## config.mk

```make
export PLATFORM = ihp-sg13g2
export DESIGN_NAME = pipe_stage_reg
export DESIGN_NICKNAME = d
export VERILOG_FILES = /design/src/rtl/pipe_stage_reg.sv
export SDC_FILE = /design/constraint.sdc
export NUM_CORES = 1
export LEC_CHECK = 0
export BUFFER_PORTS_ARGS = -buffer_cell sg13g2_buf_2
export CAP_MARGIN = 20
export CORE_UTILIZATION = 40
export CTS_BUF_LIST = sg13g2_buf_8
export CTS_CLUSTER_DIAMETER = 40
export DETAILED_ROUTE_END_ITERATION = 7
export GPL_ROUTABILITY_DRIVEN = 0
export GPL_TIMING_DRIVEN = 0
export PLACE_DENSITY_LB_ADDON = 0.2
export RECOVER_POWER = 50
export SYNTH_ARGS = -nofsm -noshare
export SYNTH_HDL_FRONTEND = slang
export SYNTH_SLANG_ARGS = --single-unit
```

## constraint.sdc

```tcl
create_clock -name Clk -period 1.5 [get_ports Clk]
set_input_delay 0.075 -clock Clk [delete_from_list [all_inputs] [get_ports Clk]]
set_output_delay 0.075 -clock Clk [all_outputs]
set_load 0.1 [all_outputs]
```

## src/rtl/pipe_stage_reg.sv

```systemverilog
// pipe_stage_reg: inter-stage pipeline register with valid/ready handshake,
// synchronous flush-to-bubble and a saturating stall-cycle counter.
// Optional feature macro: PIPE_STAGE_SKID_EN adds a second (skid) entry so
// that in_ready is registered and does not depend combinationally on
// out_ready. Without the macro the stage is a single entry.
// Whenever out_valid is low, out_data is forced to zero (IR=0 decodes as nop).
module pipe_stage_reg #(
  parameter int DATA_W = 132,
  parameter int CNT_W  = 16
) (
  input  logic              Clk,
  input  logic              Rst_n,
  input  logic              flush,
  input  logic              in_valid,
  output logic              in_ready,
  input  logic [DATA_W-1:0] in_data,
  output logic              out_valid,
  input  logic              out_ready,
  output logic [DATA_W-1:0] out_data,
  output logic [CNT_W-1:0]  stall_cnt
);

  localparam logic [CNT_W-1:0] CNT_MAX = '1;

  logic in_fire;
  logic out_fire;

  assign in_fire  = in_valid & in_ready;
  assign out_fire = out_valid & out_ready;

`ifdef PIPE_STAGE_SKID_EN
  logic              skid_valid;
  logic [DATA_W-1:0] skid_data;

  // Ready comes straight from the skid flop, so there is no path from out_ready.
  assign in_ready = ~skid_valid;

  // Main and skid entries. The skid only ever fills while main is full and
  // stalled, so main is always occupied whenever the skid is occupied.
  always_ff @(posedge Clk or negedge Rst_n) begin
    if (!Rst_n) begin
      out_valid  <= 1'b0;
      out_data   <= '0;
      skid_valid <= 1'b0;
      skid_data  <= '0;
    end else if (flush) begin
      out_valid  <= 1'b0;
      out_data   <= '0;
      skid_valid <= 1'b0;
      skid_data  <= '0;
    end else if (skid_valid) begin
      if (out_fire) begin
        out_valid  <= 1'b1;
        out_data   <= skid_data;
        skid_valid <= 1'b0;
        skid_data  <= '0;
      end
    end else if (in_fire) begin
      if (!out_valid || out_ready) begin
        out_valid <= 1'b1;
        out_data  <= in_data;
      end else begin
        skid_valid <= 1'b1;
        skid_data  <= in_data;
      end
    end else if (out_fire) begin
      out_valid <= 1'b0;
      out_data  <= '0;
    end
  end
`else
  // Single entry: accept whenever the slot is empty or being drained.
  assign in_ready = ~out_valid | out_ready;

  // Main entry: flush wins, then load, then drain to a zeroed bubble.
  always_ff @(posedge Clk or negedge Rst_n) begin
    if (!Rst_n) begin
      out_valid <= 1'b0;
      out_data  <= '0;
    end else if (flush) begin
      out_valid <= 1'b0;
      out_data  <= '0;
    end else if (in_fire) begin
      out_valid <= 1'b1;
      out_data  <= in_data;
    end else if (out_fire) begin
      out_valid <= 1'b0;
      out_data  <= '0;
    end
  end
`endif

  // Count stalled cycles (including a flush cycle); hold at all-ones.
  always_ff @(posedge Clk or negedge Rst_n) begin
    if (!Rst_n) begin
      stall_cnt <= '0;
    end else if (out_valid && !out_ready && (stall_cnt != CNT_MAX)) begin
      stall_cnt <= stall_cnt + 1'b1;
    end
  end

endmodule
```

Yosys cells after proc, flatten, opt, wreduce, memory -nomap -nowiden

Index checks and enable logic that the tools add are counted.

Register bits after elaboration: 149
Input bits: 137
Output and inout bits: 150
Word-level logic and storage cells: 19

$add $sub $neg: 1
Multiplexer cells: 6
Equality and inequality tests: 1
Reductions and logical operators: 4
Bitwise operators: 4

Operators by type and width:

| cell                  | count |
|---|---|
| $mux 132              | 3 |
| $add 16x1->16 const B | 1 |
| $ne 16x16->1 const B  | 1 |
| $mux 1                | 3 |
| $reduce_bool 3->1     | 1 |
| $and 1x1->1           | 2 |
| $logic_and 1x1->1     | 2 |
| $logic_not 1->1       | 1 |
| $not 1->1             | 1 |
| $or 1x1->1            | 1 |

Longest topological paths before layout

Gate-level depths: netlist of the first run.

Depth in word-level cells: 5
Mapped depth: 9

Worst setup path before layout of the first run

OpenSTA, ideal clock, no wires.

Kind: reg2reg
Start: register stall_cnt[5]
End: register stall_cnt[14]
Path buffers: 2
Period minus slack after synthesis: 1.462 ns
Path slack: 0.038 ns
Library setup time: 0.127 ns
Required time: 1.373 ns
Arrival: 1.335 ns
Stages on the path, launching flop included: 7
Path through: dfrbpq_1 -> buf_8 -> and4_2 -> nand4_1 -> buf_4 -> nor3_2 -> mux2_1

Longest elaborated chain between the ends: 2

Ends and longest elaborated chain:

| element                                               | RTL line | RTL |
|---|---|---|
| from (decl)                                           | 20       | `output logic [CNT_W-1:0] stall_cnt` |
| from (signal assigned)                                | 98       | `stall_cnt <= stall_cnt + 1'b1;` |
| branches (longest 2 deep; another with $add 16x1->16) | n/a      |  |

Several ways; the timed one is not identified.
A chain may end at the register's enable or synchronous reset.

Worst setup path in the final report of the first run

Start: register out_valid
End: register out_data[99]

Longest elaborated chain between the ends: 5

Ends and longest elaborated chain:

| element                | RTL line | RTL |
|---|---|---|
| from (decl)            | 17       | `output logic out_valid,` |
| from (signal assigned) | 78       | `out_valid <= 1'b0;` |
| from (signal assigned) | 81       | `out_valid <= 1'b0;` |
| from (signal assigned) | 84       | `out_valid <= 1'b1;` |
| $not 1->1              | 73       | `assign in_ready = ~out_valid \| out_ready;` |
| $or 1x1->1             | 73       |  |
| $and 1x1->1            | 28       | `assign in_fire = in_valid & in_ready;` |
| $mux 132               | 83       | `end else if (in_fire) begin` |
| $mux 132               | 80       | `end else if (flush) begin` |
| to (signal assigned)   | 85       | `out_data <= in_data;` |
| to (decl)              | 19       | `output logic [DATA_W-1:0] out_data,` |

Several ways; a longest one is shown, not always the timed one.

==> results of run 1 <==
-- Yosys cell counts, drive strengths merged --
| cell type | number | area share, % |
|---|---|---|
| a21o | 1 | 0.11 |
| a21oi | 6 | 0.48 |
| inv | 138 | 6.8 |
| and2 | 2 | 0.16 |
| and3 | 2 | 0.22 |
| dfrbpq | 149 | 65 |
| o21ai | 134 | 11 |
| nor3 | 4 | 0.51 |
| or4 | 1 | 0.13 |
| xnor2 | 3 | 0.38 |
| buf | 34 | 4.1 |
| mux2 | 3 | 0.48 |
| nand2 | 136 | 8.7 |
| nor4 | 2 | 0.38 |
| nand3 | 3 | 0.24 |
| nor2b | 1 | 0.11 |
| nand4 | 4 | 0.38 |
| xor2 | 3 | 0.38 |
| a22oi | 1 | 0.096 |
| and4 | 3 | 0.40 |
| nand2b | 3 | 0.24 |
| nor2 | 6 | 0.42 |
-- flip-flops by register name, indices dropped and copies added, names as in the netlist --
signal and flops:
out_data 132, stall_cnt 16, out_valid 1
-- how the worst max path moves through the flow --
stage | to | slack (ns) | cells past startpoint
2_1_floorplan | stall_cnt[14] | 0.04 | 6
3_3_place_gp | out_data[30] | -0.71 | 1
3_5_place_dp | out_data[55] | -0.10 | 10
4_1_cts | out_data[93] | 0.02 | 10
5_1_grt | out_data[26] | 0.001 | 9
6_report | out_data[99] | 0.12 | 11
-- through the flow --
step                TNS, ns  total power, W  setup slack [ns]
global route              0          0.0116           0.00126
floorplan                 0         0.00699            0.0381
global placement     -96.91         0.00746            -0.705
finish                    0          0.0113             0.121
CTS                       0          0.0114            0.0221
detailed placement    -3.81         0.00749            -0.101
-- what timing repair did --
action / in CTS / in global routing
cloned: 0 / 0
setup buffers: 0 / 2
endpoints found under the setup margin: 48 / 48
endpoints found under the hold margin: 133 / 0
hold buffers: 134 / 0
resized for setup: 3 / 14
-- routing by layer --
layer,vias to the layer above,global-route usage [%],share of wire (%),wire (um)
Metal1,3166,-,-,-
Metal2,2846,25.8,54,16800
Metal3,120,15.8,44,13800
Metal4,0,0,2.1,666
Metal5,-,0,0,0
-- power breakdown --
group | switching (W) | internal (W)
Combinational | 0.00131 | 0.000541
Sequential | 0.000103 | 0.00569
Clock | 0.00122 | 0.00241
Total | 0.00264 | 0.00864
-- worst max-delay path: stages, from the launching register on --
cell and delay [ns]:
dfrbpq_1 0.20, nor2b_2 0.13, buf_8 0.10, inv_8 0.03, o21ai_1 0.04, nand2b_1 0.08
buf_4 0.11, buf_8 0.09, buf_2 0.13, buf_4 0.11, buf_2 0.12, o21ai_1 0.11
-- logic make-up after synthesis --
family,count (synthesis)
buffers and inverters,172
AND/OR/NAND/NOR,167
flip-flops,149
AO/OA/AOI/OAI,142
XOR/XNOR,6
multiplexers,3
-- area by class of cell --
type | count | area share, %
Sequential cell | 149 | 41.6
Timing Repair Buffer | 477 | 28.7
Multi-Input combinational cell | 318 | 15.9
Clock buffer | 49 | 6.58
Inverter | 138 | 4.35
Buffer | 34 | 2.67
Clock inverter | 11 | 0.341
==> flow_summary.ini, run 1 <==
[pwr]
vdd_drop_max_uv = 8450
leakage_nw = 797
power.density_nw_per_um2 = 642

[setup_path]
ff2ff_setup_slack_ns = 0.12
critical_path.reg2reg.endpoint = out_data[99]
worst-endpoint-required_ns = 1.66
critical_path_class = reg2reg
crit-reg2reg-launch = out_valid
timing.critical_path.from_type = flip-flop
beginning_of_the_critical_path = out_valid
worst_r2r_path_depth = 11
arrival_time_of_the_worst_setup_path_ns = 1.54
worstPathMaxFanout = 8
critical_path.endpoint_type = flip-flop

[clock_tree]
cts_made_buffers = 49
worstSkewPairLatency_ns = 0.30
cts.sinks = 149
clockRootBuffer = buf_8
tritoncts = built
clkSlewWorstSetupHoldPaths_ns = 0.03
cts-root-to-sink-buffers = 3
h-tree-depth = 5

[drt]
drt_wl_total_um = 31300
drt_drc_violations_left = 0
firstDrtPassIters = 4
detailedRoute.firstIterationViolations = 267
viasPerCell = 5.21
count_of_nets_left_with_antenna_violations_after_detail_routing = 0
vias = 6132
detail_routed_net_length_per_standard_cell_um = 26.6

[timing]
timing.clock.skew_ns = 0.00294
maxClockFrequency_mhz = 725
slew_headroom_pct = 81.8
grt_setup_unrepaired = false
worst-slew-pin-transition_ns = 0.457
final_hold_viol_count = 0
pins_over_their_fanout_limit = 1
timing.hold.ws_ns = 0.0714
final_max_slew_viol_count = 0
timing.final.crit_period_ns = 1.38
final.period_utilization_pct = 91.9
timing.final.setup_violations = 0

[die]
floorplan.die.height_um = 203
die_area_um2 = 41300
ios = 287
dieWidth_um = 203
initial_core_util_pct = 40.6
number_of_core_rows = 44
nWellTaps = 0
core_um2 = 27900

[logic_synthesis]
yosys_register_bits = 149
ys_types = 29
synth-xor-area-share_pct = 0.770
synthesis.yosys.warnings = 1
synth_comb_area_leader = simple AND/OR/NAND/NOR gates
synth.cell_area_um2 = 11300
synth_nets = 776
compound_cell_area_share_of_the_yosys_netlist_pct = 11.4
synth_cells = 639
yosys.area_share.simple_pct = 11.9
multiplexer_fraction_of_the_synthesized_cell_area_pct = 0.481
syn_area_per_cell_um2 = 17.7
synth_seq_area_share_pct = 64.5

[run]
drv.max_cap_violation_count = 0

[finish]
antenna_cells_inserted = 0
layout.cells.most_common = buf_2
mostFrequentLayoutCells = buf_2 (206), dfrbpq_1 (149), inv_1 (148), buf_1 (148), nand2_1 (136)
post-route-util_pct = 63.0
finalNetCount = 1304
flow.area_growth_from_synthesis_pct = 55.3
post_layout_nonfiller_instances = 1176
nFillCells = 1368
fraction_of_final_layout_cells_sized_beyond_drive_strength_1_pct = 24.4
layout.area.seq_um2 = 7300
multi_input_area_um2 = 2790
final_design_area_no_fill_um2 = 17600

[global_route]
grt_start_max_net_pins = 17
wire_length_of_the_first_global_routing_pass_um = 47300
gr-usage-all-layers_pct = 10.1
overflow = 0
first_global_vias = 6474
grt_antenna_before_repair = 0

[hold_path]
hold_path_class = in2reg
timing.hold.worst_endpoint = stall_cnt[0]
timing.hold.worst_path_depth = 5
worst_hold_startpoint = out_ready

[place]
dpl-instance-area_um2 = 14300
io_buffers = 286
post-place-cells = 980
hpwl_um = 22300

[status]
outcome = finished with violations
failed_checks = fanout limit
(Power assumes the default switching activity.)
==> run 2: changes to the inputs <==
--- a/config.mk
+++ b/config.mk
@@ -15,6 +15,7 @@
 export GPL_TIMING_DRIVEN = 0
 export PLACE_DENSITY_LB_ADDON = 0.2
 export RECOVER_POWER = 50
+export SLEW_MARGIN = 20
 export SYNTH_ARGS = -nofsm -noshare
 export SYNTH_HDL_FRONTEND = slang
 export SYNTH_SLANG_ARGS = --single-unit
==> constraint.sdc (replaced) <==
create_clock -name Clk -period 1.5 [get_ports Clk]
set_input_delay 0.15 -clock Clk [delete_from_list [all_inputs] [get_ports Clk]]
set_output_delay 0.15 -clock Clk [all_outputs]
set_load 0.1 [all_outputs]
==> run 2 against run 1 <==
Net effect:
- the run still ends with fanout limit unresolved
- routed wire length fell by 4.6%
- core utilization fell by 2.0 points
- sequential power barely moved
- worst hold slack got worse by 0.059 ns
- die area did not move
- via count fell by 4.7%
- non-clock buffer count fell by 34
- flip-flop and latch count did not move
- final cell count fell by 2.9%
- global-route usage fell by 0.53 points
- largest cell class unchanged
==> flow_summary.ini, run 2 (synthesis results as in run 1) <==
[finish]
fraction_of_final_layout_cells_sized_beyond_drive_strength_1_pct = 25.2
mostFrequentLayoutCells = buf_2 (207), dfrbpq_1 (149), inv_1 (148)
largest_register_ff_count = 132
final_design_area_no_fill_um2 = 17000
top_regs = out_data (132), stall_cnt (16), out_valid (1)
max_flop_register = out_data
post_layout_nonfiller_instances = 1142
antenna_cells_inserted = 0
flow.area_growth_from_synthesis_pct = 50.4
finalNetCount = 1270
layout.cells.most_common = buf_2

[pwr]
comb_power_share_pct = 16.0
seq_power_share_pct = 51.7
clock_power_share_pct = 32.4
switching_power_share_of_the_total_pct = 23.3
vdd_drop_max_uv = 8810
p_int_w = 0.00860
power.switching_w = 0.00262
power.density_nw_per_um2 = 659
leakage_nw = 818

[global_route]
grt_antenna_before_repair = 0
first_global_vias = 6289
grt_start_max_net_pins = 17
overflow = 0
wire_length_of_the_first_global_routing_pass_um = 44900
gr-usage-all-layers_pct = 9.60

[timing]
grt_setup_unrepaired = false
timing.final.setup_violations = 0
timing.final.crit_period_ns = 1.38
post-route-worst-setup-slack_ns = 0.118
final_max_slew_viol_count = 0
slew_headroom_pct = 81.9
pins_over_their_fanout_limit = 1
worst-slew-pin-transition_ns = 0.455
timing.clock.skew_ns = 0.00326
timing.hold.ws_ns = 0.0129
final_hold_viol_count = 0
maxClockFrequency_mhz = 724
final.period_utilization_pct = 92.1

[place]
post-place-cells = 980
io_buffers = 286
place_worst_setup_slack_ns = -0.101
dpl-instance-area_um2 = 14300
hpwl_um = 22300

[die]
floorplan.die.height_um = 203
die_area_um2 = 41300
core_um2 = 27900
ios = 287
dieWidth_um = 203
number_of_core_rows = 44
initial_core_util_pct = 40.6
nWellTaps = 0

[clock_tree]
cts.sinks = 149
clockRootBuffer = buf_8
cts_made_buffers = 49
h-tree-depth = 5
worstSkewPairLatency_ns = 0.30
tritoncts = built
clkSlewWorstSetupHoldPaths_ns = 0.02
cts-root-to-sink-buffers = 3

[setup_path]
ff2ff_setup_slack_ns = 0.12
timing.critical_path.from_type = flip-flop
critical_path.endpoint_type = flip-flop
arrival_time_of_the_worst_setup_path_ns = 1.54
worst-endpoint-required_ns = 1.66
crit-reg2reg-launch = out_valid
critical_path.reg2reg.endpoint = out_data[99]
worst_r2r_path_depth = 11
critical_path_class = reg2reg
worstPathMaxFanout = 8

[drt]
viasPerCell = 5.11
vias = 5841
route.metal3.wl_um = 13500
detail_routed_net_length_per_standard_cell_um = 26.2
drt_wl_total_um = 29900
wire_length_the_detailed_router_placed_on_metal2_um = 15700
detailedRoute.firstIterationViolations = 175
count_of_nets_left_with_antenna_violations_after_detail_routing = 0
drt_drc_violations_left = 0
route.metal4.wl_um = 610
firstDrtPassIters = 4

[status]
failed_checks = fanout limit
outcome = finished with violations

[hold_path]
timing.hold.worst_endpoint = out_data[107]
timing.hold.worst_path_depth = 3
worst_hold_startpoint = in_data[107]
hold_path_class = in2reg

[run]
drv.max_cap_violation_count = 0
[run 2: critical path, cell delays in order (launching register included)]
cell,delay (ns)
dfrbpq_1,0.20
nor2b_2,0.13
buf_8,0.10
inv_8,0.03
o21ai_1,0.04
nand2b_1,0.07
buf_4,0.11
buf_8,0.09
buf_2,0.13
buf_4,0.11
buf_2,0.12
o21ai_1,0.11
[run 2: routing by layer]
metal	global-route usage (%)	share of wire (%)	vias up
Metal1	-	-	3092
Metal2	23.5	53	2662
Metal3	15.6	45	85
Metal4	0.140	2.0	2
Metal5	0	0.027	-
[run 2: worst max-delay path by stage]
stage	end	from	slack (ns)	depth (start not counted)
after floorplan	stall_cnt[14]	stall_cnt[5]	0.04	6
after global placement	out_data[30]	Rst_n	-0.78	1
after detailed placement	out_data[55]	out_valid	-0.10	10
after CTS	out_data[93]	out_valid	0.02	10
after global routing	out_data[126]	out_valid	0.004	9
final	out_data[99]	out_valid	0.12	11
[run 2: power by group through the flow]
stage | combinational, W | sequential, W | clock, W
2_1_floorplan | 0.000276 | 0.00671 | 0
3_3_place_gp | 0.00161 | 0.00585 | 0
3_5_place_dp | 0.00166 | 0.00583 | 0
4_1_cts | 0.00181 | 0.00580 | 0.00369
5_1_grt | 0.00188 | 0.00581 | 0.00386
6_report | 0.00179 | 0.00579 | 0.00363
[run 2: final cells by class]
cell class / instances / area, um^2
inverter: 138 / 764
multi-input combinational: 318 / 2790
buffer: 34 / 468
clock inverter: 11 / 59.9
fill: 1419 / 10900
timing repair buffer: 443 / 4480
clock buffer: 49 / 1160
sequential: 149 / 7300
[run 2: timing repair]
action	4_1_cts	5_1_grt
resized for setup	3	14
setup buffers	0	2
hold buffers	91	9
endpoints found under the setup margin	48	48
endpoints found under the hold margin	91	9
[run 2: per-stage QoR]
step                      util [%]  TNS (ns)  power, W
after detailed placement      51.3     -3.81   0.00749
after global routing          61.1         0    0.0116
after global placement        49.9   -108.09   0.00746
after floorplan                  -         0   0.00699
final                         61.1         0    0.0112
after CTS                     61.1         0    0.0113
==> run 3: changes to the inputs <==
--- a/config.mk
+++ b/config.mk
@@ -7,13 +7,13 @@
 export LEC_CHECK = 0
 export BUFFER_PORTS_ARGS = -buffer_cell sg13g2_buf_2
 export CAP_MARGIN = 20
-export CORE_UTILIZATION = 40
+export CORE_UTILIZATION = 48
 export CTS_BUF_LIST = sg13g2_buf_8
 export CTS_CLUSTER_DIAMETER = 40
 export DETAILED_ROUTE_END_ITERATION = 7
 export GPL_ROUTABILITY_DRIVEN = 0
 export GPL_TIMING_DRIVEN = 0
-export PLACE_DENSITY_LB_ADDON = 0.2
+export PLACE_DENSITY = 0.81
 export RECOVER_POWER = 50
 export SLEW_MARGIN = 20
 export SYNTH_ARGS = -nofsm -noshare
==> run 3 against run 2 <==
Net effect:
- the flow still finishes with violations (fanout limit)
- die area is 14% lower
- power grew 0.64%
- flip-flop and latch count did not move
- sequential share of layout area grew 0.70 points
- non-clock buffer count is 30 lower
- first-iteration DRC count is 130% higher
- final cell count down 2.6%
- register-to-register slack worse by 0.05 ns
==> flow_summary.ini, run 3 (synthesis results as in run 1) <==
[finish]
antenna_cells_inserted = 0
multi_input_area_um2 = 2790
nFillCells = 927
layout.area.seq_um2 = 7300
flow.area_growth_from_synthesis_pct = 48.0
layout.cells.most_common = buf_2
largest_register_ff_count = 132
max_flop_register = out_data
mostFrequentLayoutCells = buf_2 (309), dfrbpq_1 (149), inv_1 (148)
post-route-util_pct = 72.3
finalNetCount = 1240
fraction_of_final_layout_cells_sized_beyond_drive_strength_1_pct = 35.3
final_design_area_no_fill_um2 = 16700
top_regs = out_data (132), stall_cnt (16), out_valid (1)

[drt]
detail_routed_net_length_per_standard_cell_um = 29.8
drt_drc_violations_left = 0
firstDrtPassIters = 4
detailedRoute.firstIterationViolations = 406
viasPerCell = 5.57
count_of_nets_left_with_antenna_violations_after_detail_routing = 0
vias = 6189
drt_wl_total_um = 33100

[clock_tree]
tritoncts = built
cts.sinks = 149
cts-root-to-sink-buffers = 3
cts_setup_buffers = 0
clockRootBuffer = buf_8
h-tree-depth = 5
worstSkewPairLatency_ns = 0.30
cts_made_buffers = 49
clkSlewWorstSetupHoldPaths_ns = 0.03

[setup_path]
timing.critical_path.from_type = flip-flop
beginning_of_the_critical_path = out_valid
ff2ff_setup_slack_ns = 0.07
max_stage_delay_ns = 0.19
critical_path_class = reg2reg
worstPathMaxFanout = 8
critical_path.endpoint = out_data[67]
crit_family = buffers and inverters
worst_r2r_path_depth = 10
crit_chain = nor2b_2 -> buf_8 -> nor3_1 -> buf_4 -> buf_8 -> buf_4 -> buf_4 -> buf_2 -> nand2_1 -> o21ai_1
worst-path-buf-inv = 6
critical_path.reg2reg.endpoint = out_data[67]
worstSetupPathDepth = 10
critical-path-slowest-cell = dfrbpq_1
arrival_time_of_the_worst_setup_path_ns = 1.58
cp_common_cell = buf_4
critical_path.endpoint_type = flip-flop
worst-endpoint-required_ns = 1.65
crit-reg2reg-launch = out_valid

[die]
number_of_core_rows = 40
die_area_um2 = 35500
dieWidth_um = 189
ios = 287
core_um2 = 23200
initial_core_util_pct = 48.9
nWellTaps = 0
floorplan.die.height_um = 189

[pwr]
p_int_w = 0.00859
switching_power_share_of_the_total_pct = 23.8
power.switching_w = 0.00269
seq_power_share_pct = 51.4
comb_power_share_pct = 16.0
clock_power_share_pct = 32.5
vdd_drop_max_uv = 6500
leakage_nw = 564
power.density_nw_per_um2 = 674

[status]
outcome = finished with violations
failed_checks = fanout limit

[global_route]
overflow = 0
grt_antenna_before_repair = 0
wire_length_of_the_first_global_routing_pass_um = 46600
gr-usage-all-layers_pct = 11.6
grt_start_max_net_pins = 17
first_global_vias = 6183

[timing]
worst-slew-pin-transition_ns = 0.247
post-route-worst-setup-slack_ns = 0.0660
final_max_slew_viol_count = 0
slew_headroom_pct = 90.1
final_hold_viol_count = 0
timing.final.crit_period_ns = 1.43
maxClockFrequency_mhz = 697
timing.final.setup_violations = 0
final.period_utilization_pct = 95.6
pins_over_their_fanout_limit = 1
timing.clock.skew_ns = 0.00528
tns_ns = 0

[place]
place_worst_setup_slack_ns = -0.0764
dpl-instance-area_um2 = 14300
hpwl_um = 23100
io_buffers = 286

[hold_path]
hold_path_class = in2reg

[run]
drv.max_cap_violation_count = 0
[run 3: changes by cell type in the layout (fill, tap and decap cells not counted), sizes merged]
| cell | delta |
|---|---|
| buf | -2 |
| dlygate4sd3 | -28 |
[run 3: what timing repair did]
action,4_1_cts,5_1_grt
gates resized for setup,3,16
pin swaps,0,2
hold buffers,45,27
hold endpoints to repair,45,27
cloned,0,0
endpoints found under the setup margin,56,56
[run 3: routing by layer]
layer	vias up	GRT usage, %	routed length, um
Metal5	-	0	0
Metal4	0	0.892	1870
Metal3	224	17.1	13300
Metal2	2923	30.1	18000
Metal1	3042	-	-
[run 3: final cells by class]
class                           count  share of cell area (%)
Inverter                          138                    4.56
Clock buffer                       49                    6.90
Timing Repair Buffer              413                    25.1
Clock inverter                     11                   0.358
Multi-Input combinational cell    318                    16.6
Buffer                             34                    2.80
Sequential cell                   149                    43.6
[run 3: worst min-delay path by stage]
stage                  from       endpoint  slack, ns  depth (start not counted)
5_1_grt          in_data[6]    out_data[6]      0.002                          3
3_5_place_dp          flush      out_valid       0.28                          2
4_1_cts        in_data[108]  out_data[108]     0.0002                          3
3_3_place_gp          flush      out_valid       0.27                          2
2_1_floorplan         flush      out_valid       0.20                          1
6_report         in_data[6]    out_data[6]       0.02                          3
[run 3: metrics by stage]
step | hold WS (ns) | total power, W | instances
finish | 0.0169 | 0.0113 | 1112
floorplan | 0.203 | 0.00699 | 639
global route | 0.00193 | 0.0116 | 1112
global placement | 0.275 | 0.00745 | 925
CTS | 0.000236 | 0.0112 | 1085
detailed placement | 0.280 | 0.00750 | 980
[run 3: power by group through the flow]
stage | combinational [W] | sequential, W | clock (W)
after floorplan | 0.000276 | 0.00671 | 0
after global placement | 0.00160 | 0.00585 | 0
after detailed placement | 0.00166 | 0.00584 | 0
after CTS | 0.00174 | 0.00580 | 0.00369
after global routing | 0.00189 | 0.00582 | 0.00389
final | 0.00181 | 0.00580 | 0.00367
[run 3: tightest hold or removal path, cell delays in order]
cell and delay, ns:
buf_2 0.06, nand2_1 0.03, o21ai_1 0.04
